[config.mk]
export PLATFORM = asap7
export DESIGN_NAME = dmem_rmw_bridge
export DESIGN_NICKNAME = d
export VERILOG_FILES = /design/src/rtl/dmem_pkg.sv /design/src/rtl/dmem_lane_unit.sv /design/src/rtl/dmem_rmw_bridge.sv
export SDC_FILE = /design/constraint.sdc
export NUM_CORES = 1
export LEC_CHECK = 0
export ABC_AREA = 1
export BUFFER_PORTS_ARGS = -buffer_cell BUFx2_ASAP7_75t_R
export CORE_MARGIN = 3
export CORE_UTILIZATION = 40
export CORNER = BC
export CTS_CLUSTER_DIAMETER = 5
export DETAILED_ROUTE_END_ITERATION = 8
export PLACE_DENSITY = 0.71
export SETUP_SLACK_MARGIN = 10.0
export SYNTH_ARGS = -nofsm -noshare
export SYNTH_HDL_FRONTEND = slang
export SYNTH_HIERARCHICAL = 1
export SYNTH_MINIMUM_KEEP_SIZE = 0
export SYNTH_SLANG_ARGS = --single-unit
[constraint.sdc]
# times in ps, capacitances in fF
create_clock -name clock -period 510 [get_ports clock]
set_input_delay 51 -clock clock [delete_from_list [all_inputs] [get_ports clock]]
set_output_delay 51 -clock clock [all_outputs]
set_load 0.5 [all_outputs]
[src/rtl/dmem_pkg.sv]
// Shared encodings for the data-memory read-modify-write bridge.
package dmem_pkg;
  localparam int unsigned DATA_W = 32;

  localparam logic [1:0] WBH_WORD = 2'b00;
  localparam logic [1:0] WBH_HALF = 2'b01;
  localparam logic [1:0] WBH_BYTE = 2'b10;

  typedef enum logic [1:0] {IDLE, RD, WR, RESP} state_t;
endpackage

[src/rtl/dmem_lane_unit.sv]
// Little-endian lane extract (with sign/zero extension) and lane merge for sub-word accesses.
module dmem_lane_unit
  import dmem_pkg::*;
(
  input  logic [DATA_W-1:0] word,
  input  logic [1:0]        addr_lo,
  input  logic [1:0]        wbh,
  input  logic              wbh_fh,
  input  logic [DATA_W-1:0] wdata,
  output logic [DATA_W-1:0] load_val,
  output logic [DATA_W-1:0] store_word
);
  logic [15:0] lane_h;
  logic [7:0]  lane_b;

  always_comb begin
    load_val   = word;
    store_word = wdata;
    lane_h     = addr_lo[1] ? word[31:16] : word[15:0];
    lane_b     = word[{addr_lo, 3'b000} +: 8];
    case (wbh)
      WBH_HALF: begin
        load_val   = {{16{wbh_fh & lane_h[15]}}, lane_h};
        store_word = addr_lo[1] ? {wdata[15:0], word[15:0]} : {word[31:16], wdata[15:0]};
      end
      WBH_BYTE: begin
        load_val   = {{24{wbh_fh & lane_b[7]}}, lane_b};
        store_word = word;
        store_word[{addr_lo, 3'b000} +: 8] = wdata[7:0];
      end
      default: ;
    endcase
  end
endmodule

[src/rtl/dmem_rmw_bridge.sv]
// CPU data-memory responder: word/half/byte loads and stores over a single-port word RAM.
// Optional misaligned-access trap enabled by defining DMEM_MISALIGN_TRAP_EN.
module dmem_rmw_bridge #(
  parameter int unsigned ADDR_W = 13,
  parameter int unsigned DATA_W = 32
) (
  input  logic              clock,
  input  logic              reset,
  input  logic              req,
  input  logic              wena,
  input  logic [1:0]        wbh,
  input  logic              wbh_fh,
  input  logic [ADDR_W-1:0] addr,
  input  logic [DATA_W-1:0] wdata,
  output logic [DATA_W-1:0] rdata,
  output logic              ready,
  output logic [ADDR_W-3:0] mem_addr,
  output logic              mem_wena,
  output logic [DATA_W-1:0] mem_wdata,
  input  logic [DATA_W-1:0] mem_rdata
`ifdef DMEM_MISALIGN_TRAP_EN
  ,
  output logic              misalign
`endif
);
  import dmem_pkg::*;

  if (DATA_W != dmem_pkg::DATA_W) begin : g_data_w_check
    $error("dmem_rmw_bridge: DATA_W must be 32");
  end

  state_t state, state_next;

  logic [1:0]        addr_lo_q;
  logic [1:0]        wbh_q;
  logic              fh_q;
  logic              wena_q;
  logic [DATA_W-1:0] wdata_q;

  logic              is_word_in;
  logic              trap;
  logic [DATA_W-1:0] load_val;
  logic [DATA_W-1:0] store_word;

  assign is_word_in = (wbh != WBH_HALF) && (wbh != WBH_BYTE);

`ifdef DMEM_MISALIGN_TRAP_EN
  assign trap = ((wbh == WBH_HALF) && addr[0]) || (is_word_in && (addr[1:0] != 2'b00));
`else
  assign trap = 1'b0;
`endif

  dmem_lane_unit u_lane (
    .word       (mem_rdata),
    .addr_lo    (addr_lo_q),
    .wbh        (wbh_q),
    .wbh_fh     (fh_q),
    .wdata      (wdata_q),
    .load_val   (load_val),
    .store_word (store_word)
  );

  always_comb begin
    state_next = state;
    case (state)
      IDLE: begin
        if (req) begin
          if (trap)                    state_next = RESP;
          else if (wena && is_word_in) state_next = WR;
          else                         state_next = RD;
        end
      end
      RD:      state_next = wena_q ? WR : RESP;
      WR:      state_next = RESP;
      RESP:    state_next = IDLE;
      default: state_next = IDLE;
    endcase
  end

  assign ready = (state == RESP);

  always_ff @(posedge clock) begin
    if (reset) begin
      state     <= IDLE;
      rdata     <= '0;
      mem_addr  <= '0;
      mem_wena  <= 1'b0;
      mem_wdata <= '0;
      addr_lo_q <= '0;
      wbh_q     <= '0;
      fh_q      <= 1'b0;
      wena_q    <= 1'b0;
      wdata_q   <= '0;
`ifdef DMEM_MISALIGN_TRAP_EN
      misalign  <= 1'b0;
`endif
    end else begin
      state    <= state_next;
      // Write strobe is registered so it covers exactly the WR cycle.
      mem_wena <= (state_next == WR);
      if (state == IDLE && req) begin
        addr_lo_q <= addr[1:0];
        wbh_q     <= wbh;
        fh_q      <= wbh_fh;
        wena_q    <= wena;
        wdata_q   <= wdata;
        if (!trap) mem_addr <= addr[ADDR_W-1:2];
        if (!trap && wena && is_word_in) mem_wdata <= wdata;
      end
      if (state == RD) begin
        if (wena_q) mem_wdata <= store_word;
        else        rdata     <= load_val;
      end
`ifdef DMEM_MISALIGN_TRAP_EN
      misalign <= (state == IDLE) && req && trap;
`endif
    end
  end
endmodule

[asap7_excerpts/config.mk]
# Some lines of asap7/config.mk
# The design's config.mk overrides what is set with ?=.
export DONT_USE_CELLS          = *x1p*_ASAP7* *xp*_ASAP7*
export DONT_USE_CELLS          += SDF* ICG*
export IO_PLACER_H             ?= M4
export IO_PLACER_V             ?= M5
export MIN_ROUTING_LAYER       ?= M2
export MIN_CLK_ROUTING_LAYER   ?= M4
export MAX_ROUTING_LAYER       ?= M7
[asap7_excerpts/tech.lef]
# Some lines of asap7/lef/asap7_tech_1x_201209.lef
LAYER M1
  TYPE ROUTING ;
  DIRECTION VERTICAL ;
  PITCH 0.036 ;
  WIDTH 0.018 ;
END M1
LAYER M2
  TYPE ROUTING ;
  DIRECTION HORIZONTAL ;
  WIDTH 0.018 ;
  PITCH 0.045 0.036 ;
END M2
LAYER M3
  TYPE ROUTING ;
  DIRECTION VERTICAL ;
  PITCH 0.036 ;
  WIDTH 0.018 ;
END M3
LAYER M4
  TYPE ROUTING ;
  DIRECTION HORIZONTAL ;
  PITCH 0.048 ;
  WIDTH 0.024 ;
END M4
LAYER M5
  TYPE ROUTING ;
  DIRECTION VERTICAL ;
  PITCH 0.048 ;
  WIDTH 0.024 ;
END M5
LAYER M6
  TYPE ROUTING ;
  DIRECTION HORIZONTAL ;
  PITCH 0.064 ;
  WIDTH 0.032 ;
END M6
LAYER M7
  TYPE ROUTING ;
  DIRECTION VERTICAL ;
  PITCH 0.064 ;
  WIDTH 0.032 ;
  TYPE ROUTING ;
  DIRECTION VERTICAL ;
END M7
# Some lines of asap7/lef/asap7sc7p5t_28_R_1x_220121a.lef
SITE asap7sc7p5t
  CLASS CORE ;
  SIZE 0.054 BY 0.270 ;
END asap7sc7p5t
[asap7_excerpts/setRC.tcl]
# Some lines of asap7/setRC.tcl
# kohm/um and fF/um, for estimates until the routed wires are extracted.
set_layer_rc -layer M2 -resistance 4.62311E-02 -capacitance 1.84542E-01
set_layer_rc -layer M3 -resistance 3.63251E-02 -capacitance 1.53955E-01
set_layer_rc -layer M4 -resistance 2.03083E-02 -capacitance 1.89434E-01
set_layer_rc -layer M5 -resistance 1.93005E-02 -capacitance 1.71593E-01
set_layer_rc -layer M6 -resistance 1.18619E-02 -capacitance 1.76146E-01
set_layer_rc -layer M7 -resistance 1.25311E-02 -capacitance 1.47030E-01
set_wire_rc -signal -resistance 3.23151E-02 -capacitance 1.73323E-01
set_wire_rc -clock -resistance 5.13971E-02 -capacitance 1.44549E-01
[asap7_excerpts/cells.lib]
/* Parts of the Liberty data used for synthesis and timing (excerpt, values as in the source).
   Cells: for some kinds of gate, the type with the most total area after synthesis of run 1. Some
   cells of the worst setup path after layout of run 1 are included. Delay tables are given for some
   arcs of that path, cut to the rows and columns near its slews and loads. Where several tables fit
   an arc's edges, the slowest sets its delay; tables that set no delay on this path are left out.
   The other tables are samples, cut to their first index points. All files have the units and
   conditions of the first. Everything else is left out. */
/* asap7/lib/NLDM/asap7sc7p5t_AO_RVT_FF_nldm_211120.lib.gz */
library (asap7sc7p5t_AO_RVT_FF_nldm_211120) {
  delay_model : table_lookup;
  capacitive_load_unit (1,ff);
  leakage_power_unit : "1pW";
  time_unit : "1ps";
  voltage_unit : "1V";
  input_threshold_pct_fall : 50;
  input_threshold_pct_rise : 50;
  nom_temperature : 0;
  nom_voltage : 0.77;
  output_threshold_pct_fall : 50;
  output_threshold_pct_rise : 50;
  slew_lower_threshold_pct_fall : 10;
  slew_lower_threshold_pct_rise : 10;
  slew_upper_threshold_pct_fall : 90;
  slew_upper_threshold_pct_rise : 90;
  operating_conditions (PVT_0P77V_0C) {
    process : 1;
    temperature : 0;
    voltage : 0.77;
  }
  lu_table_template (delay_template_7x7_x1) {
    variable_1 : input_net_transition;
    variable_2 : total_output_net_capacitance;
  }
  power_lut_template (power_template_7x7_x1) {
    variable_1 : input_transition_time;
    variable_2 : total_output_net_capacitance;
  }
  cell (AOI21x1_ASAP7_75t_R) {
    area : 0.11664;
    leakage_power () {
      value : 80.7926;
    }
    pin (Y) {
      direction : output;
      function : "(!A1 * !B) + (!A2 * !B)";
      max_capacitance : 23.04;
      timing () {
        related_pin : "B";
        timing_sense : negative_unate;
        timing_type : combinational;
        when : "(A1 * !A2)";
        cell_rise (delay_template_7x7_x1) {
          index_1 ("20, 40");
          index_2 ("0.36, 0.72, 1.44");
          values ( \
            "10.1169, 11.4443, 13.8547", \
            "12.9424, 14.6526, 17.8209" \
          );
        }
      }
      internal_power () {
        related_pin : "B";
        when : "(!A1 * !A2)";
        rise_power (power_template_7x7_x1) {
          index_1 ("5, 10, 20");
          index_2 ("0.36, 0.72");
          values ( \
            "0.3248, 0.329582", \
            "0.319334, 0.321987", \
            "0.323579, 0.324528" \
          );
        }
      }
    }
    pin (A1) {
      direction : input;
      capacitance : 1.23979;
      rise_capacitance : 1.22328;
      fall_capacitance : 1.23979;
    }
    pin (A2) {
      direction : input;
      capacitance : 1.08977;
      rise_capacitance : 1.08884;
      fall_capacitance : 1.08977;
    }
    pin (B) {
      direction : input;
      capacitance : 1.24162;
      rise_capacitance : 1.24162;
      fall_capacitance : 1.23913;
    }
  }
}
/* asap7/lib/NLDM/asap7sc7p5t_INVBUF_RVT_FF_nldm_220122.lib.gz */
library (asap7sc7p5t_INVBUF_RVT_FF_nldm_211120) {
  lu_table_template (delay_template_7x7_x1) {
    variable_1 : input_net_transition;
    variable_2 : total_output_net_capacitance;
  }
  cell (INVx1_ASAP7_75t_R) {
    area : 0.04374;
    leakage_power () {
      value : 32.6162;
    }
    pin (Y) {
      direction : output;
      function : "!A";
      max_capacitance : 46.08;
      timing () {
        related_pin : "A";
        timing_sense : negative_unate;
        timing_type : combinational;
        cell_fall (delay_template_7x7_x1) {
          index_1 ("80, 160, 320");
          index_2 ("0.72, 1.44");
          values ( \
            "11.6061, 16.525", \
            "14.0438, 20.6049", \
            "15.9662, 24.7547" \
          );
        }
      }
    }
    pin (A) {
      direction : input;
      capacitance : 0.683716;
      rise_capacitance : 0.683678;
      fall_capacitance : 0.683716;
    }
  }
}
/* asap7/lib/NLDM/asap7sc7p5t_OA_RVT_FF_nldm_211120.lib.gz */
library (asap7sc7p5t_OA_RVT_FF_nldm_211120) {
  cell (OA21x2_ASAP7_75t_R) {
    area : 0.10206;
    leakage_power () {
      value : 118.393;
    }
    pin (Y) {
      direction : output;
      function : "(A1 * B) + (A2 * B)";
      max_capacitance : 92.16;
    }
    pin (A1) {
      direction : input;
      capacitance : 0.618357;
      rise_capacitance : 0.61012;
      fall_capacitance : 0.618357;
    }
    pin (A2) {
      direction : input;
      capacitance : 0.64849;
      rise_capacitance : 0.64849;
      fall_capacitance : 0.648421;
    }
    pin (B) {
      direction : input;
      capacitance : 0.636321;
      rise_capacitance : 0.636321;
      fall_capacitance : 0.629252;
    }
  }
}
/* asap7/lib/NLDM/asap7sc7p5t_SIMPLE_RVT_FF_nldm_211120.lib.gz */
library (asap7sc7p5t_SIMPLE_RVT_FF_nldm_250407) {
  lu_table_template (delay_template_7x7) {
    variable_1 : input_net_transition;
    variable_2 : total_output_net_capacitance;
  }
  cell (AND3x1_ASAP7_75t_R) {
    area : 0.08748;
    pin (Y) {
      direction : output;
      function : "(A * B * C)";
      max_capacitance : 46.08;
      timing () {
        related_pin : "C";
        timing_sense : positive_unate;
        timing_type : combinational;
        cell_rise (delay_template_7x7) {
          index_1 ("5, 10, 20, 40");
          index_2 ("0.72, 1.44");
          values ( \
            "17.1344, 19.7394", \
            "17.804, 20.4043", \
            "19.0026, 21.6116", \
            "20.7297, 23.4116" \
          );
        }
      }
    }
    pin (A) {
      direction : input;
      capacitance : 0.653322;
      rise_capacitance : 0.652422;
      fall_capacitance : 0.653322;
    }
    pin (B) {
      direction : input;
      capacitance : 0.612447;
      rise_capacitance : 0.612447;
      fall_capacitance : 0.601276;
    }
    pin (C) {
      direction : input;
      capacitance : 0.645417;
      rise_capacitance : 0.645417;
      fall_capacitance : 0.633478;
    }
  }
  cell (NAND2x1_ASAP7_75t_R) {
    area : 0.08748;
    cell_leakage_power : 73.0228;
    leakage_power () {
      value : 73.0228;
    }
    pin (Y) {
      direction : output;
      function : "(!A) + (!B)";
      max_capacitance : 46.08;
    }
    pin (A) {
      direction : input;
      capacitance : 1.07898;
      rise_capacitance : 1.07898;
      fall_capacitance : 1.04531;
    }
    pin (B) {
      direction : input;
      capacitance : 1.08055;
      rise_capacitance : 1.07894;
      fall_capacitance : 1.08055;
    }
  }
  cell (NOR2x2_ASAP7_75t_R) {
    area : 0.1458;
    pin (Y) {
      direction : output;
      function : "(!A * !B)";
      max_capacitance : 92.16;
      timing () {
        related_pin : "A";
        timing_sense : negative_unate;
        timing_type : combinational;
        cell_rise (delay_template_7x7) {
          index_1 ("20, 40");
          index_2 ("11.52, 23.04");
          values ( \
            "23.7155, 38.6001", \
            "28.2149, 43.3857" \
          );
        }
      }
    }
    pin (A) {
      direction : input;
      capacitance : 2.10831;
      rise_capacitance : 2.03878;
      fall_capacitance : 2.10831;
    }
    pin (B) {
      direction : input;
      capacitance : 2.22658;
      rise_capacitance : 2.22658;
      fall_capacitance : 2.22236;
    }
  }
}
/* asap7/lib/NLDM/asap7sc7p5t_SEQ_RVT_FF_nldm_220123.lib */
library (asap7sc7p5t_SEQ_RVT_FF_nldm_220123) {
  lu_table_template (delay_template_7x7) {
    variable_1 : input_net_transition;
    variable_2 : total_output_net_capacitance;
  }
  power_lut_template (passive_power_template_7x1) {
    variable_1 : input_transition_time;
  }
  cell (DFFHQNx1_ASAP7_75t_R) {
    area : 0.2916;
    leakage_power () {
      value : 150.698;
    }
    pin (QN) {
      direction : output;
      function : "IQN";
      max_capacitance : 46.08;
      timing () {
        related_pin : "CLK";
        timing_sense : non_unate;
        timing_type : rising_edge;
        cell_fall (delay_template_7x7) {
          index_1 ("5, 10, 20");
          index_2 ("0.72, 1.44");
          values ( \
            "32.221, 35.789", \
            "33.746, 37.3171", \
            "36.461, 40.0331" \
          );
        }
      }
    }
    pin (CLK) {
      direction : input;
      capacitance : 0.52201;
      rise_capacitance : 0.517449;
      fall_capacitance : 0.52201;
      internal_power () {
        when : "(!D * !QN)";
        fall_power (passive_power_template_7x1) {
          index_1 ("5, 10");
          values ( \
            "0.729938, 0.724046" \
          );
        }
      }
    }
    pin (D) {
      direction : input;
      capacitance : 0.62135;
      rise_capacitance : 0.62135;
      fall_capacitance : 0.619256;
    }
    ff (IQN,IQNN) {
      clocked_on : "CLK";
      next_state : "!D";
    }
  }
}
Word level (Yosys, flattened, before mapping) --
Index checks and enable logic that the tools add are counted.
Operators by class: $add $sub $neg 1, multiply operators 0, div/mod/pow operators 0, $lt $le $gt $ge 0, equal/unequal tests 8, shifts and indexed selects 3, mux-type cells 13, bitwise operators 3, reduce and logical (&&, ||, !) cells 5
Operators with widths (number):
- $mux 32 | 5
- $pmux 32 s2 | 2
- $bwmux 32 | 1
- $shift 8x7->32 const A | 1
- $shiftx 32x6->8 | 1
- $shiftx 8x7->32 | 1
- $mux 16 | 1
- $eq 2x2->1 const B | 4
- $pmux 2 s4 | 1
- $neg 5->7 | 1
- $eq 2x1->1 const B | 2
- $mux 2 | 2
- $logic_and 1x1->1 | 3
- $and 1x1->1 | 2
- $logic_not 2->1 | 1
- $ne 2x1->1 const B | 1
- $ne 2x2->1 const B | 1
- $reduce_and 2->1 | 1
- $mux 1 | 1
- $not 1->1 | 1
Word-level totals: register bits after elaboration 116, bits in latches 0, bits in writable memories 0, bits in read-only memories 0, word-level logic and storage cells 43, memories 0

Logic depth before layout (Yosys ltp) --
Gate-level depths: netlist of run 1.
depth after elaboration 7, gate-level depth with buffers 11, gate-level depth less buffers 11

Modules after synthesis --
The synthesis of run 1 kept the hierarchy.
Modules (own cells, without submodules):
- dmem_rmw_bridge | times used 1, cells each 586, area each 75.466 µm², seq. area each 33.826 µm²
- dmem_lane_unit | times used 1, cells each 328, area each 31.668 µm², seq. area each 0.000 µm²

Worst setup path after synthesis of run 1 --
OpenSTA, ideal clock, no wires.
kind register to register, start point register wbh_q[1], end point register mem_wdata[7], setup time 13.9 ps, arrival 216.2 ps, data required time 496.1 ps, path slack 279.9 ps, stages on the path, launching flop included 12, path through DFFHQNx1 > INVx1 > INVx2 > NAND2x2 > NOR2x2 > NOR2x2 > NOR2x2 > BUFx6f > OAI21x1 > AND3x1 > AOI21x1 > AOI21x1
Between the ends: longest elaborated chain between the ends 4
Ends and longest elaborated chain:
- start, declared | RTL line dmem_rmw_bridge.sv:35 | logic [1:0] wbh_q;
- start signal, assigned | RTL line dmem_rmw_bridge.sv:103 | wbh_q <= wbh;
- $eq 2x2->1 / $eq 2x1->1 (equally long branches) | RTL line dmem_lane_unit.sv:21 | case (wbh)
- $pmux 32 s2 * | RTL line dmem_lane_unit.sv:21
- via store_word[7] | RTL line dmem_rmw_bridge.sv:43 | logic [DATA_W-1:0] store_word;
- $mux 32 * | RTL line dmem_rmw_bridge.sv:111 | if (wena_q) mem_wdata <= store_word;
- $mux 32 * | RTL line dmem_rmw_bridge.sv:110 | if (state == RD) begin
- end signal, assigned | RTL line dmem_rmw_bridge.sv:108 | if (!trap && wena && is_word_in) mem_wdata <= wdata;
- end signal, assigned | RTL line dmem_rmw_bridge.sv:111
- end, declared | RTL line dmem_rmw_bridge.sv:19 | output logic [DATA_W-1:0] mem_wdata,
The timed path passes the listed nets; every way through them passes the cells marked *. A chain may end at the register's enable or synchronous reset.

Worst setup path after layout of run 1 --
start point register addr_lo_q[1], end point register mem_wdata[6]
Between the ends: longest elaborated chain between the ends 6
Ends and longest elaborated chain:
- start, declared | RTL line dmem_rmw_bridge.sv:34 | logic [1:0] addr_lo_q;
- start signal, assigned | RTL line dmem_rmw_bridge.sv:102 | addr_lo_q <= addr[1:0];
- $neg 5->7 | RTL line dmem_lane_unit.sv:29 | store_word[{addr_lo, 3'b000} +: 8] = wdata[7:0];
- $shiftx 8x7->32 / $shift 8x7->32 (equally long branches) | RTL line dmem_lane_unit.sv:29
- $bwmux 32 | RTL line dmem_lane_unit.sv:29
- $pmux 32 s2 * | RTL line dmem_lane_unit.sv:21
- via store_word[6] | RTL line dmem_rmw_bridge.sv:43
- $mux 32 * | RTL line dmem_rmw_bridge.sv:111
- $mux 32 * | RTL line dmem_rmw_bridge.sv:110
Marks and branches as above.

The excerpt's cells in the synthesized netlist of run 1 --
Cells by type:
- DFFHQNx1 | number 116, total area 33.826 µm²
- AOI21x1 | number 121, total area 14.113 µm²
- OA21x2 | number 107, total area 10.920 µm²
- NAND2x1 | number 95, total area 8.311 µm²
- INVx1 | number 150, total area 6.561 µm²
- AND3x1 | number 52, total area 4.549 µm²
- NOR2x2 | number 7, total area 1.021 µm²
- other types (22) | number 266, total area 27.833 µm²
- total | number 914, total area 107.134 µm²

Worst setup path after layout of run 1, arc by arc --
Extracted parasitics: loads include the wires, and delays are computed at the effective capacitance, not at the whole load.
Start of the path: kind register to register, clock arrival at the launching flip-flop 64.7 ps
Arc by arc:
- DFFHQNx1 | arc CLK->QN, edges rise->fall, wire delay to the input 0.0 ps, slew at the input 10.5 ps, fanout 1, load 0.80 fF, arc delay 34.2 ps
- INVx1 | arc A->Y, edges fall->rise, wire delay to the input 0.1 ps, slew at the input 13.1 ps, fanout 22, load 21.66 fF, arc delay 60.9 ps
- INVx1 | arc A->Y, edges rise->fall, wire delay to the input 2.3 ps, slew at the input 138.2 ps, fanout 1, load 0.75 fF, arc delay 13.6 ps
- BUFx3 | arc A->Y, edges fall->fall, wire delay to the input 0.1 ps, slew at the input 22.6 ps, fanout 13, load 15.12 fF, arc delay 28.3 ps
- NOR2x2 | arc A->Y, edges fall->rise, wire delay to the input 1.6 ps, slew at the input 30.9 ps, fanout 14, load 18.81 fF, arc delay 34.4 ps
- NOR2x2 | arc B->Y, edges rise->fall, wire delay to the input 1.7 ps, slew at the input 69.1 ps, fanout 18, load 23.91 fF, arc delay 50.2 ps
- NOR2x2 | arc B->Y, edges fall->rise, wire delay to the input 4.1 ps, slew at the input 80.0 ps, fanout 18, load 22.66 fF, arc delay 55.4 ps
- NOR2x1 | arc B->Y, edges rise->fall, wire delay to the input 3.7 ps, slew at the input 86.4 ps, fanout 1, load 1.33 fF, arc delay 18.3 ps
- AOI21x1 | arc B->Y, edges fall->rise, wire delay to the input 0.1 ps, slew at the input 22.6 ps, fanout 1, load 0.77 fF, arc delay 12.0 ps
- AND3x1 | arc C->Y, edges rise->rise, wire delay to the input 0.1 ps, slew at the input 20.0 ps, fanout 1, load 1.38 fF, arc delay 21.4 ps
- AOI21x1 | arc B->Y, edges rise->fall, wire delay to the input 0.1 ps, slew at the input 14.4 ps, fanout 1, load 1.14 fF, arc delay 8.3 ps
- AOI21x1 | arc A2->Y, edges fall->rise, wire delay to the input 0.1 ps, slew at the input 26.1 ps, fanout 1, load 0.68 fF, arc delay 11.2 ps
At the end point: arrival 426.9 ps, data required time 559.5 ps, path slack 132.6 ps

==> results of run 1 <==
[critical path, stage by stage (launching register included)]
cell      delay [ps]
DFFHQNx1          34
INVx1             61
INVx1             14
BUFx3             28
NOR2x2            34
NOR2x2            50
NOR2x2            55
NOR2x1            18
AOI21x1           12
AND3x1            21
AOI21x1            8
AOI21x1           11
[what timing repair did]
item,in CTS,in global routing
hold buffers,0,14
setup buffers,0,0
endpoints found under the hold margin,0,14
[cell usage after synthesis (6+ instances only)]
cell type | count | share of area
OR4x1 | 9 | 0.0086
AOI22x1 | 20 | 0.027
NOR2x1 | 50 | 0.041
AND3x1 | 52 | 0.042
BUFx3 | 14 | 0.011
NOR2x2 | 7 | 0.0095
OAI21x1 | 79 | 0.086
AOI21x1 | 121 | 0.13
NAND2x1 | 95 | 0.078
INVx1 | 150 | 0.061
BUFx2 | 40 | 0.027
OA21x2 | 107 | 0.10
AND2x2 | 9 | 0.0073
DFFHQNx1 | 116 | 0.32
NAND3x1 | 6 | 0.0090
[routing by layer]
layer,global-route usage,vias to the layer above,wire (um)
M1,-,3244,-
M2,0.147,4481,1060
M3,0.132,472,1340
M4,0.0360,118,377
M5,0.0331,0,203
M6,0,0,0
M7,0,-,0
[path summary, 6_finish.rpt]
check	startpoint	depth (start not counted)	slack [ps]	endpoint
max	addr_lo_q[1]$_SDFFE_PP0P_	11	133	mem_wdata[6]$_SDFF_PP0_
min	wdata[6]	3	4	mem_wdata[6]$_SDFF_PP0_
max reg2reg	addr_lo_q[1]$_SDFFE_PP0P_	11	133	mem_wdata[6]$_SDFF_PP0_
min reg2reg	rdata[26]$_SDFFE_PP0P_	1	36	rdata[26]$_SDFFE_PP0P_
[cell usage in the layout (no fill, tap or decap), drive strengths merged]
cell    synthesis  layout
NAND2          97      97
BUF            67     210
AO21            5       5
OR2             1       1
OR3             4       4
AOI211          1       1
AOI221          1       1
NOR2           57      57
XNOR2           1       1
OR4             9       9
DFFHQN        116     116
NOR3            1       1
NAND3           6       6
AOI21         121     121
OAI22           5       5
OA21          107     107
INV           155     156
OAI21          79      79
AND2            9       9
AND3           52      52
AOI22          20      20
[power by group through the flow]
stage / combinational [uW] / sequential, uW / clock (uW)
4_1_cts: 466 / 454 / 413
3_5_place_dp: 465 / 464 / 0
6_report: 466 / 454 / 412
2_1_floorplan: 382 / 461 / 0
3_3_place_gp: 462 / 464 / 0
5_1_grt: 490 / 456 / 425
[cells by family after synthesis]
family / synth area share
AOI/OAI and AO/OA: 0.361
DFF: 0.316
xor gates and xnor gates: 0.00150
and+or+nand+nor: 0.204
buffers and inverters: 0.118
[per-stage QoR]
step | hold slack [ps] | cell area [um^2] | util
after floorplan | 35.1 | 107 | -
after global placement | 36.1 | 117 | 0.451
after detailed placement | 36.2 | 118 | 0.452
after CTS | 1.33 | 123 | 0.472
after global routing | 0.447 | 124 | 0.476
final | 3.55 | 124 | 0.476
[cell type report]
type	instances	area, um^2
fill	1449	136
multi-input combinational	576	60.7
sequential	116	33.8
timing repair buffer	182	13.7
inverter	155	6.85
clock buffer	28	5.03
tap	118	3.44
clock inverter	1	0.0729
[state kept, by name, summed over array words and instances, names as in the netlist]
signal / flops
addr_lo_q: 2
fh_q: 1
mem_addr: 11
mem_wdata: 32
mem_wena: 1
rdata: 32
state: 2
wbh_q: 2
wdata_q: 32
wena_q: 1
==> impl_metrics.json, run 1 <==
{
  "detail_route.wl_per_cell_um": 2.54,
  "n_antenna_cell": 0,
  "place.gp.congestion": 0.564,
  "worst_pin_slew_ps": 225,
  "finalHoldViolations": 0,
  "status": "finished clean",
  "power.net_switching_uw": 449,
  "maxCapViolCount": 0,
  "postCtsResizedCells": 0,
  "die_y_um": 22.4,
  "grt_pass1_vias": 7645,
  "netlist_area_um2": 107,
  "dieArea_um2": 500,
  "ys_seq_area_frac": 0.316,
  "peakVddDrop_uv": 3280,
  "clkPwrFrac": 0.309,
  "clk_path_buf_depth": 2,
  "p_per_area_nw_per_um2": 10800,
  "slew_headroom": 0.296,
  "synth_cells": 914,
  "dp_hpwl_um": 2360,
  "switching_share": 0.337,
  "cts-buffers-inserted": 17,
  "synth_top_flop_cell": "DFFHQNx1",
  "combPwrFrac": 0.350,
  "rows": 59,
  "numPortBuffers": 160,
  "yosysWarnings": 33,
  "avgSynthCellArea_um2": 0.117,
  "grtUsageTotal": 0.0708,
  "avgViaCountPerCell": 7.07,
  "grt.overflow.total": 0,
  "htree_levels": 4,
  "clockRootBuffer": "BUFx4",
  "fin_worst_skew_ps": 7.87,
  "post-route-drc-count": 0,
  "nets": 1132,
  "initial_utilization": 0.412,
  "fin_crit_ps": 377,
  "worstSetupEndpointType": "register",
  "required_ps": 560,
  "die_x_um": 22.4,
  "hold_class": "in -> reg",
  "seqPwrFrac": 0.341,
  "dr.pass1.iters": 4,
  "drt_iter0_markers": 158,
  "grt_pass1_wl_um": 4440,
  "p_int_uw": 882,
  "instances_no_fill": 1176,
  "critPathKind": "reg -> reg",
  "worst_slack_ps": 133,
  "io_pins": 161,
  "drive_above_1_share": 0.325,
  "setup-tns-final_ps": 0,
  "drv_slew": 0,
  "clk_pin_slew_ps": 10,
  "fmax_ghz": 2.65,
  "cp.arrival_ps": 427,
  "ys_types": 29,
  "routed_wl_um": 2990,
  "rsz0062_at_grt": "no",
  "yosys_register_bits": 116,
  "placed_cells": 1133,
  "power.leakage_uw": 0.0757,
  "fin_crit_sh": 0.740,
  "path_max_fanout": 22,
  "drtAntennaViolNets": 0,
  "clk_latency_ps": 65,
  "core-area_um2": 260,
  "grt_max_degree": 51,
  "area_growth_pct": 15.4,
  "final-setup-viol-count": 0,
  "dpl_worst_slack_ps": 147,
  "synthArstFlopShare": 0,
  "synth_nets": 998,
  "vias": 8315,
  "finalPower_uw": 1330,
  "critPathLaunchType": "register",
  "cts.sinks": 116,
  "cts_tree": "built"
}
Note: power is estimated with default switching activity, not from simulation.
==> inputs of run 2 (changes only) <==
--- a/config.mk
+++ b/config.mk
@@ -5,7 +5,7 @@
 export SDC_FILE = /design/constraint.sdc
 export NUM_CORES = 1
 export LEC_CHECK = 0
-export ABC_AREA = 1
+export ABC_AREA = 0
 export BUFFER_PORTS_ARGS = -buffer_cell BUFx2_ASAP7_75t_R
 export CORE_MARGIN = 3
 export CORE_UTILIZATION = 40
==> constraint.sdc (replaced) <==
# times in ps, capacitances in fF
create_clock -name clock -period 360 [get_ports clock]
set_input_delay 36 -clock clock [delete_from_list [all_inputs] [get_ports clock]]
set_output_delay 36 -clock clock [all_outputs]
set_load 0.5 [all_outputs]
==> run 2 against run 1 <==
Against the previous run: die area down 2.8%; global-route usage up 0.52 points; area after synthesis down 3.8%; cell area down 1.1%; combinational power up 120%; routed wire length up 6.4%; clock skew down 4.4 ps; register-to-register slack worse by 62 ps; critical endpoint is now rdata[29]$_SDFFE_PP0P_.
==> impl_metrics.json, run 2 <==
{
  "clk_latency_ps": 63,
  "dieArea_um2": 486,
  "m3_usage": 0.137,
  "detail_route.wl_per_cell_um": 2.76,
  "worstSetupEndpointType": "register",
  "path_cells": "INVx1 -> INVx1 -> AO211x2 -> AND3x1 -> OR4x1 -> OR4x1 -> OA211x2",
  "maxCapViolCount": 0,
  "cp.depth": 7,
  "fin_crit_sh": 0.803,
  "slowest_stage": "AND3x1",
  "area_growth_pct": 18.7,
  "avgViaCountPerCell": 7.81,
  "nets": 1105,
  "fin_worst_skew_ps": 3.46,
  "fmax_ghz": 3.46,
  "reg2regPathDepth": 7,
  "finalHoldViolations": 0,
  "synth_area_leader_cell": "DFFHQNx1",
  "peakVddDrop_uv": 6540,
  "dpl_worst_slack_ps": 74.4,
  "synth_top_flop_cell": "DFFHQNx1",
  "setup-tns-final_ps": 0,
  "hold_class": "in -> reg",
  "hold_ws_ps": 5.37,
  "path_delay_family": "simple AND/OR/NAND/NOR gates",
  "grtUsageTotal": 0.0760,
  "critPathCapture": "rdata[29]$_SDFFE_PP0P_",
  "final-setup-viol-count": 0,
  "worst_pin_slew_ps": 171,
  "power.net_switching_uw": 823,
  "place.gp.congestion": 0.598,
  "power.leakage_uw": 0.0782,
  "slew_headroom": 0.465,
  "die_y_um": 22.1,
  "worst_slack_ps": 70.8,
  "critical_path.max_stage_delay_ps": 54,
  "critPathKind": "reg -> reg",
  "vias": 8977,
  "cp.arrival_ps": 349,
  "rsz0062_at_grt": "no",
  "drt_iter0_markers": 376,
  "clk_pin_slew_ps": 12,
  "rr_startpoint": "addr_lo_q[1]$_SDFFE_PP0P_",
  "netlist_area_um2": 103,
  "regToRegSetupSlack_ps": 71,
  "htree_levels": 4,
  "use_m2": 0.161,
  "r2r-end": "rdata[29]$_SDFFE_PP0P_",
  "instances_no_fill": 1150,
  "cts_tree": "built",
  "critPathLaunch": "addr_lo_q[1]$_SDFFE_PP0P_",
  "routed_wl_um": 3180,
  "grt-busiest-layer": "M2",
  "grt_pass1_wl_um": 4610,
  "grt_pass1_vias": 7936,
  "synth_cells": 858,
  "synthArstFlopShare": 0,
  "cts_setup_buffers": 0,
  "path_max_fanout": 24,
  "post-route-drc-count": 0,
  "drive_above_1_share": 0.421,
  "yosys_register_bits": 116,
  "cts.sinks": 116,
  "fill_cells": 1329,
  "dr.pass1.iters": 4,
  "yosysMostFrequentCell": "INVx1",
  "status": "finished clean",
  "initial_utilization": 0.412,
  "core-area_um2": 250,
  "critPathLaunchType": "register",
  "yosysWarnings": 33,
  "seqPwrFrac": 0.314,
  "rows": 58,
  "synth_top_area_frac": 0.328,
  "layout_common_cells": "209 x BUFx2, 153 x INVx1, 116 x DFFHQNx1",
  "multi_input_area_um2": 55.5,
  "clk_path_buf_depth": 2,
  "numPortBuffers": 160,
  "required_ps": 420,
  "n_antenna_cell": 0,
  "top_regs": "mem_wdata x32, rdata x32, wdata_q x32",
  "fin_crit_ps": 289,
  "clkPwrFrac": 0.270,
  "die_x_um": 22.1,
  "synth_nets": 942,
  "seq_area_um2": 33.8,
  "cp.buffers_inverters": 2,
  "placed_cells": 1069,
  "synth_area_leaders": "DFFHQNx1 33%, OA211x2 11%, INVx1 6.5%",
  "ys_types": 32,
  "p_per_area_nw_per_um2": 19900,
  "ys_seq_area_frac": 0.328,
  "p_int_uw": 1610,
  "drtAntennaViolNets": 0,
  "final_common_cell": "BUFx2",
  "yosys-top-cells-count": "153 x INVx1, 116 x DFFHQNx1, 95 x OA211x2",
  "switching_share": 0.338,
  "grt_max_degree": 83,
  "dp_hpwl_um": 2340,
  "avgSynthCellArea_um2": 0.120,
  "drv_slew": 0,
  "combPwrFrac": 0.415,
  "use_m4": 0.0408,
  "grt.overflow.total": 0,
  "clockRootBuffer": "BUFx4",
  "io_pins": 161,
  "cts-buffers-inserted": 17
}
-- run 2: cell types whose count changed in the layout (fill, tap and decap cells not counted), sizes merged, moves of 46 or more --
cell	before	now
OA21	107	5
NOR2	57	5
AND2	9	57
AOI21	121	1
NAND2	97	51
OA211	0	95
AO21	5	69
OAI21	79	0
-- run 2: logic make-up (layout without fill, tap and decap cells) --
group | after synthesis | count (layout) | share of synthesized area
buf+inv | 235 | 411 | 0.135
compound gates | 261 | 261 | 0.294
xor+xnor | 3 | 3 | 0.00467
flops | 116 | 116 | 0.328
simple gates | 243 | 243 | 0.239
-- run 2: area by class of cell --
type	instances	share of cell area
flip-flops and latches	116	0.277
repair buffers	225	0.138
inverters	154	0.0554
well taps	116	0.0277
multi-input cells	507	0.454
clock buffers	22	0.0404
clock inverters	10	0.00799
-- run 2: power groups by stage --
stage	Sequential (uW)	Combinational, uW	Clock (uW)
after CTS	765	1010	661
final	764	1010	658
after global placement	779	989	0
after global routing	770	1060	680
after floorplan	766	833	0
after detailed placement	779	993	0
-- run 2: repair_timing --
| action | CTS | global route |
|---|---|---|
| gates resized for setup | 0 | 0 |
| hold buffers | 49 | 0 |
| endpoints found under the hold margin | 51 | 0 |
-- run 2: tightest hold or removal path: cells and delay by family --
family | cells | cell delay [ps]
AO/OA/AOI/OAI | 1 | 21
buffers and inverters | 2 | 22
-- run 2: worst min path at each step --
stage                     cells after the start                        end  slack [ps]                    from
after floorplan                               1  addr_lo_q[0]$_SDFFE_PP0P_          47                 addr[0]
after global placement                        2      rdata[6]$_SDFFE_PP0P_          51   rdata[6]$_SDFFE_PP0P_
after detailed placement                      2     rdata[31]$_SDFFE_PP0P_          51  rdata[31]$_SDFFE_PP0P_
after CTS                                     3   mem_addr[8]$_SDFFE_PP0P_           3                addr[10]
after global routing                          3          fh_q$_SDFFE_PP0P_           2                  wbh_fh
final                                         3   mem_addr[8]$_SDFFE_PP0P_           5                addr[10]
-- run 2: routing by layer --
layer	vias up	wire length, um	part of all wire
M1	3377	-	-
M2	4715	1100	0.35
M3	724	1380	0.44
M4	159	477	0.15
M5	2	214	0.067
M6	0	0	0
M7	-	0	0
-- run 2: per-stage QoR --
step,instance area (um^2),total power [uW],util
final,122,2430,0.489
after global routing,122,2510,0.489
after CTS,122,2440,0.489
after detailed placement,113,1770,0.451
after global placement,113,1770,0.451
after floorplan,103,1600,-
==> inputs of run 3 (changes only) <==
--- a/config.mk
+++ b/config.mk
@@ -12,7 +12,7 @@
 export CORNER = BC
 export CTS_CLUSTER_DIAMETER = 5
 export DETAILED_ROUTE_END_ITERATION = 8
-export PLACE_DENSITY = 0.71
+export PLACE_DENSITY = 0.74
 export SETUP_SLACK_MARGIN = 10.0
 export SYNTH_ARGS = -nofsm -noshare
 export SYNTH_HDL_FRONTEND = slang
==> constraint.sdc (replaced) <==
# times in ps, capacitances in fF
create_clock -name clock -period 240 [get_ports clock]
set_input_delay 24 -clock clock [delete_from_list [all_inputs] [get_ports clock]]
set_output_delay 24 -clock clock [all_outputs]
set_load 0.5 [all_outputs]
==> run 3 against run 2 <==
Against the previous run: clock power rose by 33%; core utilization rose by 2.5 points; sequential share of layout area fell by 1.4 points; flip-flop and latch count did not move; hold slack got worse by 1.8 ps; sequential power rose by 49%; fmax rose by 28%; first-iteration DRC count fell by 20%; largest power group unchanged.
==> impl_metrics.json, run 3 (synthesis gave the netlist of run 2 again) <==
{
  "status": "finished clean",
  "worstSetupEndpointType": "register",
  "use_m2": 0.164,
  "dr.pass1.iters": 4,
  "drtAntennaViolNets": 0,
  "io_pins": 161,
  "maxCapViolCount": 0,
  "critPathKind": "reg -> reg",
  "grt.overflow.total": 0,
  "initial_utilization": 0.412,
  "clk_latency_ps": 61,
  "grt_max_degree": 72,
  "m3_usage": 0.142,
  "core-area_um2": 250,
  "required_ps": 297,
  "rr_startpoint": "addr_lo_q[1]$_SDFFE_PP0P_",
  "hold_path_end": "mem_wdata[5]$_SDFF_PP0_",
  "switching_share": 0.330,
  "critical_path.max_stage_delay_ps": 40,
  "cts_setup_buffers": 0,
  "slew_headroom": 0.646,
  "grtUsageTotal": 0.0775,
  "power.leakage_uw": 0.0828,
  "clockRootBuffer": "BUFx4",
  "layout_common_cells": "275 x BUFx2, 152 x INVx1, 116 x DFFHQNx1",
  "fin_worst_skew_ps": 3.11,
  "cts_tree": "built",
  "rows": 58,
  "area_growth_pct": 24.9,
  "seqPwrFrac": 0.315,
  "instances_no_fill": 1235,
  "place.gp.congestion": 0.601,
  "htree_levels": 4,
  "clkPwrFrac": 0.242,
  "drv_slew": 0,
  "grt_pass1_vias": 8449,
  "fmax_ghz": 4.44,
  "hold_path_depth": 4,
  "drt_iter0_markers": 302,
  "path_max_fanout": 24,
  "reg2regPathDepth": 7,
  "fill_cells": 1268,
  "n_antenna_cell": 0,
  "die_y_um": 22.1,
  "regToRegSetupSlack_ps": 15,
  "final_common_cell": "BUFx2",
  "path_delay_family": "compound AO/OA/AOI/OAI gates",
  "multi_input_area_um2": 55.5,
  "dieArea_um2": 486,
  "cts-buffers-inserted": 17,
  "fin_crit_sh": 0.938,
  "p_int_uw": 2420,
  "final_util": 0.514,
  "r2r-end": "rdata[6]$_SDFFE_PP0P_",
  "path_cells": "INVx1 -> BUFx3 -> AND2x2 -> AO21x1 -> AO221x1 -> OR4x1 -> OA211x2",
  "grt_pass1_wl_um": 4760,
  "cp.arrival_ps": 282,
  "placed_cells": 1094,
  "finalHoldViolations": 0,
  "seq_area_um2": 33.8,
  "vias": 9482,
  "use_m4": 0.0375,
  "avgViaCountPerCell": 7.68,
  "die_x_um": 22.1,
  "cp.buffers_inverters": 2,
  "top_regs": "mem_wdata x32, rdata x32, wdata_q x32",
  "hold_class": "in -> reg",
  "hold_path.startpoint": "mem_rdata[5]",
  "setup-tns-final_ps": 0,
  "cts.sinks": 116,
  "combPwrFrac": 0.443,
  "post-route-drc-count": 0,
  "final-setup-viol-count": 0,
  "critPathLaunchType": "register",
  "nets": 1192,
  "slowest_stage": "DFFHQNx1",
  "drive_above_1_share": 0.466,
  "dp_hpwl_um": 2390,
  "routed_wl_um": 3230,
  "detail_route.wl_per_cell_um": 2.62,
  "rsz0062_at_grt": "no",
  "grt-busiest-layer": "M2",
  "p_per_area_nw_per_um2": 28100,
  "fin_crit_ps": 225,
  "peakVddDrop_uv": 8720,
  "numPortBuffers": 160,
  "clk_path_buf_depth": 2,
  "clk_pin_slew_ps": 11,
  "worst_pin_slew_ps": 113,
  "power.net_switching_uw": 1190
}
## run 3: cell type report
type,instances,area share
multi-input combinational,507,0.431
sequential,116,0.263
tap,116,0.0263
inverter,154,0.0528
timing repair buffer,312,0.187
clock inverter,1,0.000567
clock buffer,29,0.0393
## run 3: worst max-delay path by stage
stage / cells past startpoint / start / endpoint
2_1_floorplan: 8 / addr_lo_q[1]$_SDFFE_PP0P_ / rdata[25]$_SDFFE_PP0P_
3_3_place_gp: 7 / addr_lo_q[1]$_SDFFE_PP0P_ / rdata[27]$_SDFFE_PP0P_
3_5_place_dp: 7 / addr_lo_q[1]$_SDFFE_PP0P_ / rdata[30]$_SDFFE_PP0P_
4_1_cts: 7 / addr_lo_q[1]$_SDFFE_PP0P_ / rdata[28]$_SDFFE_PP0P_
5_1_grt: 8 / addr_lo_q[1]$_SDFFE_PP0P_ / rdata[6]$_SDFFE_PP0P_
6_report: 7 / addr_lo_q[1]$_SDFFE_PP0P_ / rdata[6]$_SDFFE_PP0P_
## run 3: power groups by stage
| stage | Combinational [uW] | Clock, uW | Sequential, uW |
|---|---|---|---|
| final | 1600 | 873 | 1140 |
| after global routing | 1670 | 904 | 1150 |
| after CTS | 1600 | 879 | 1140 |
| after detailed placement | 1550 | 0 | 1160 |
| after global placement | 1550 | 0 | 1160 |
| after floorplan | 1250 | 0 | 1150 |
## run 3: repair_timing
action / 4_1_cts / 5_1_grt
gates resized for setup: 0 / 2
hold buffers: 111 / 0
hold endpoints to repair: 81 / 0
endpoints found under the setup margin: 0 / 28
## run 3: metal layers
metal | up-vias | part of all wire | routed length [um]
M7 | - | 0.00093 | 3
M6 | 2 | 0.00062 | 2
M5 | 4 | 0.072 | 232
M4 | 171 | 0.14 | 444
M3 | 769 | 0.44 | 1430
M2 | 4987 | 0.35 | 1120
M1 | 3549 | - | -
## run 3: metrics by stage
step / worst slack [ps] / hold slack (ps) / cell area, um^2 / total power [uW]
global placement: 8.34 / 46.6 / 115 / 2700
global route: 10.3 / 0.931 / 129 / 3720
floorplan: 16.2 / 35.1 / 103 / 2400
CTS: 10.3 / 0.354 / 129 / 3620
detailed placement: 5.02 / 46.6 / 115 / 2710
finish: 14.8 / 3.58 / 129 / 3610
## run 3: worst register-to-register path: stages, from the launching register on
cell and delay (ps):
DFFHQNx1 40, INVx1 19, BUFx3 32, AND2x2 28
AO21x1 24, AO221x1 27, OR4x1 26, OA211x2 26
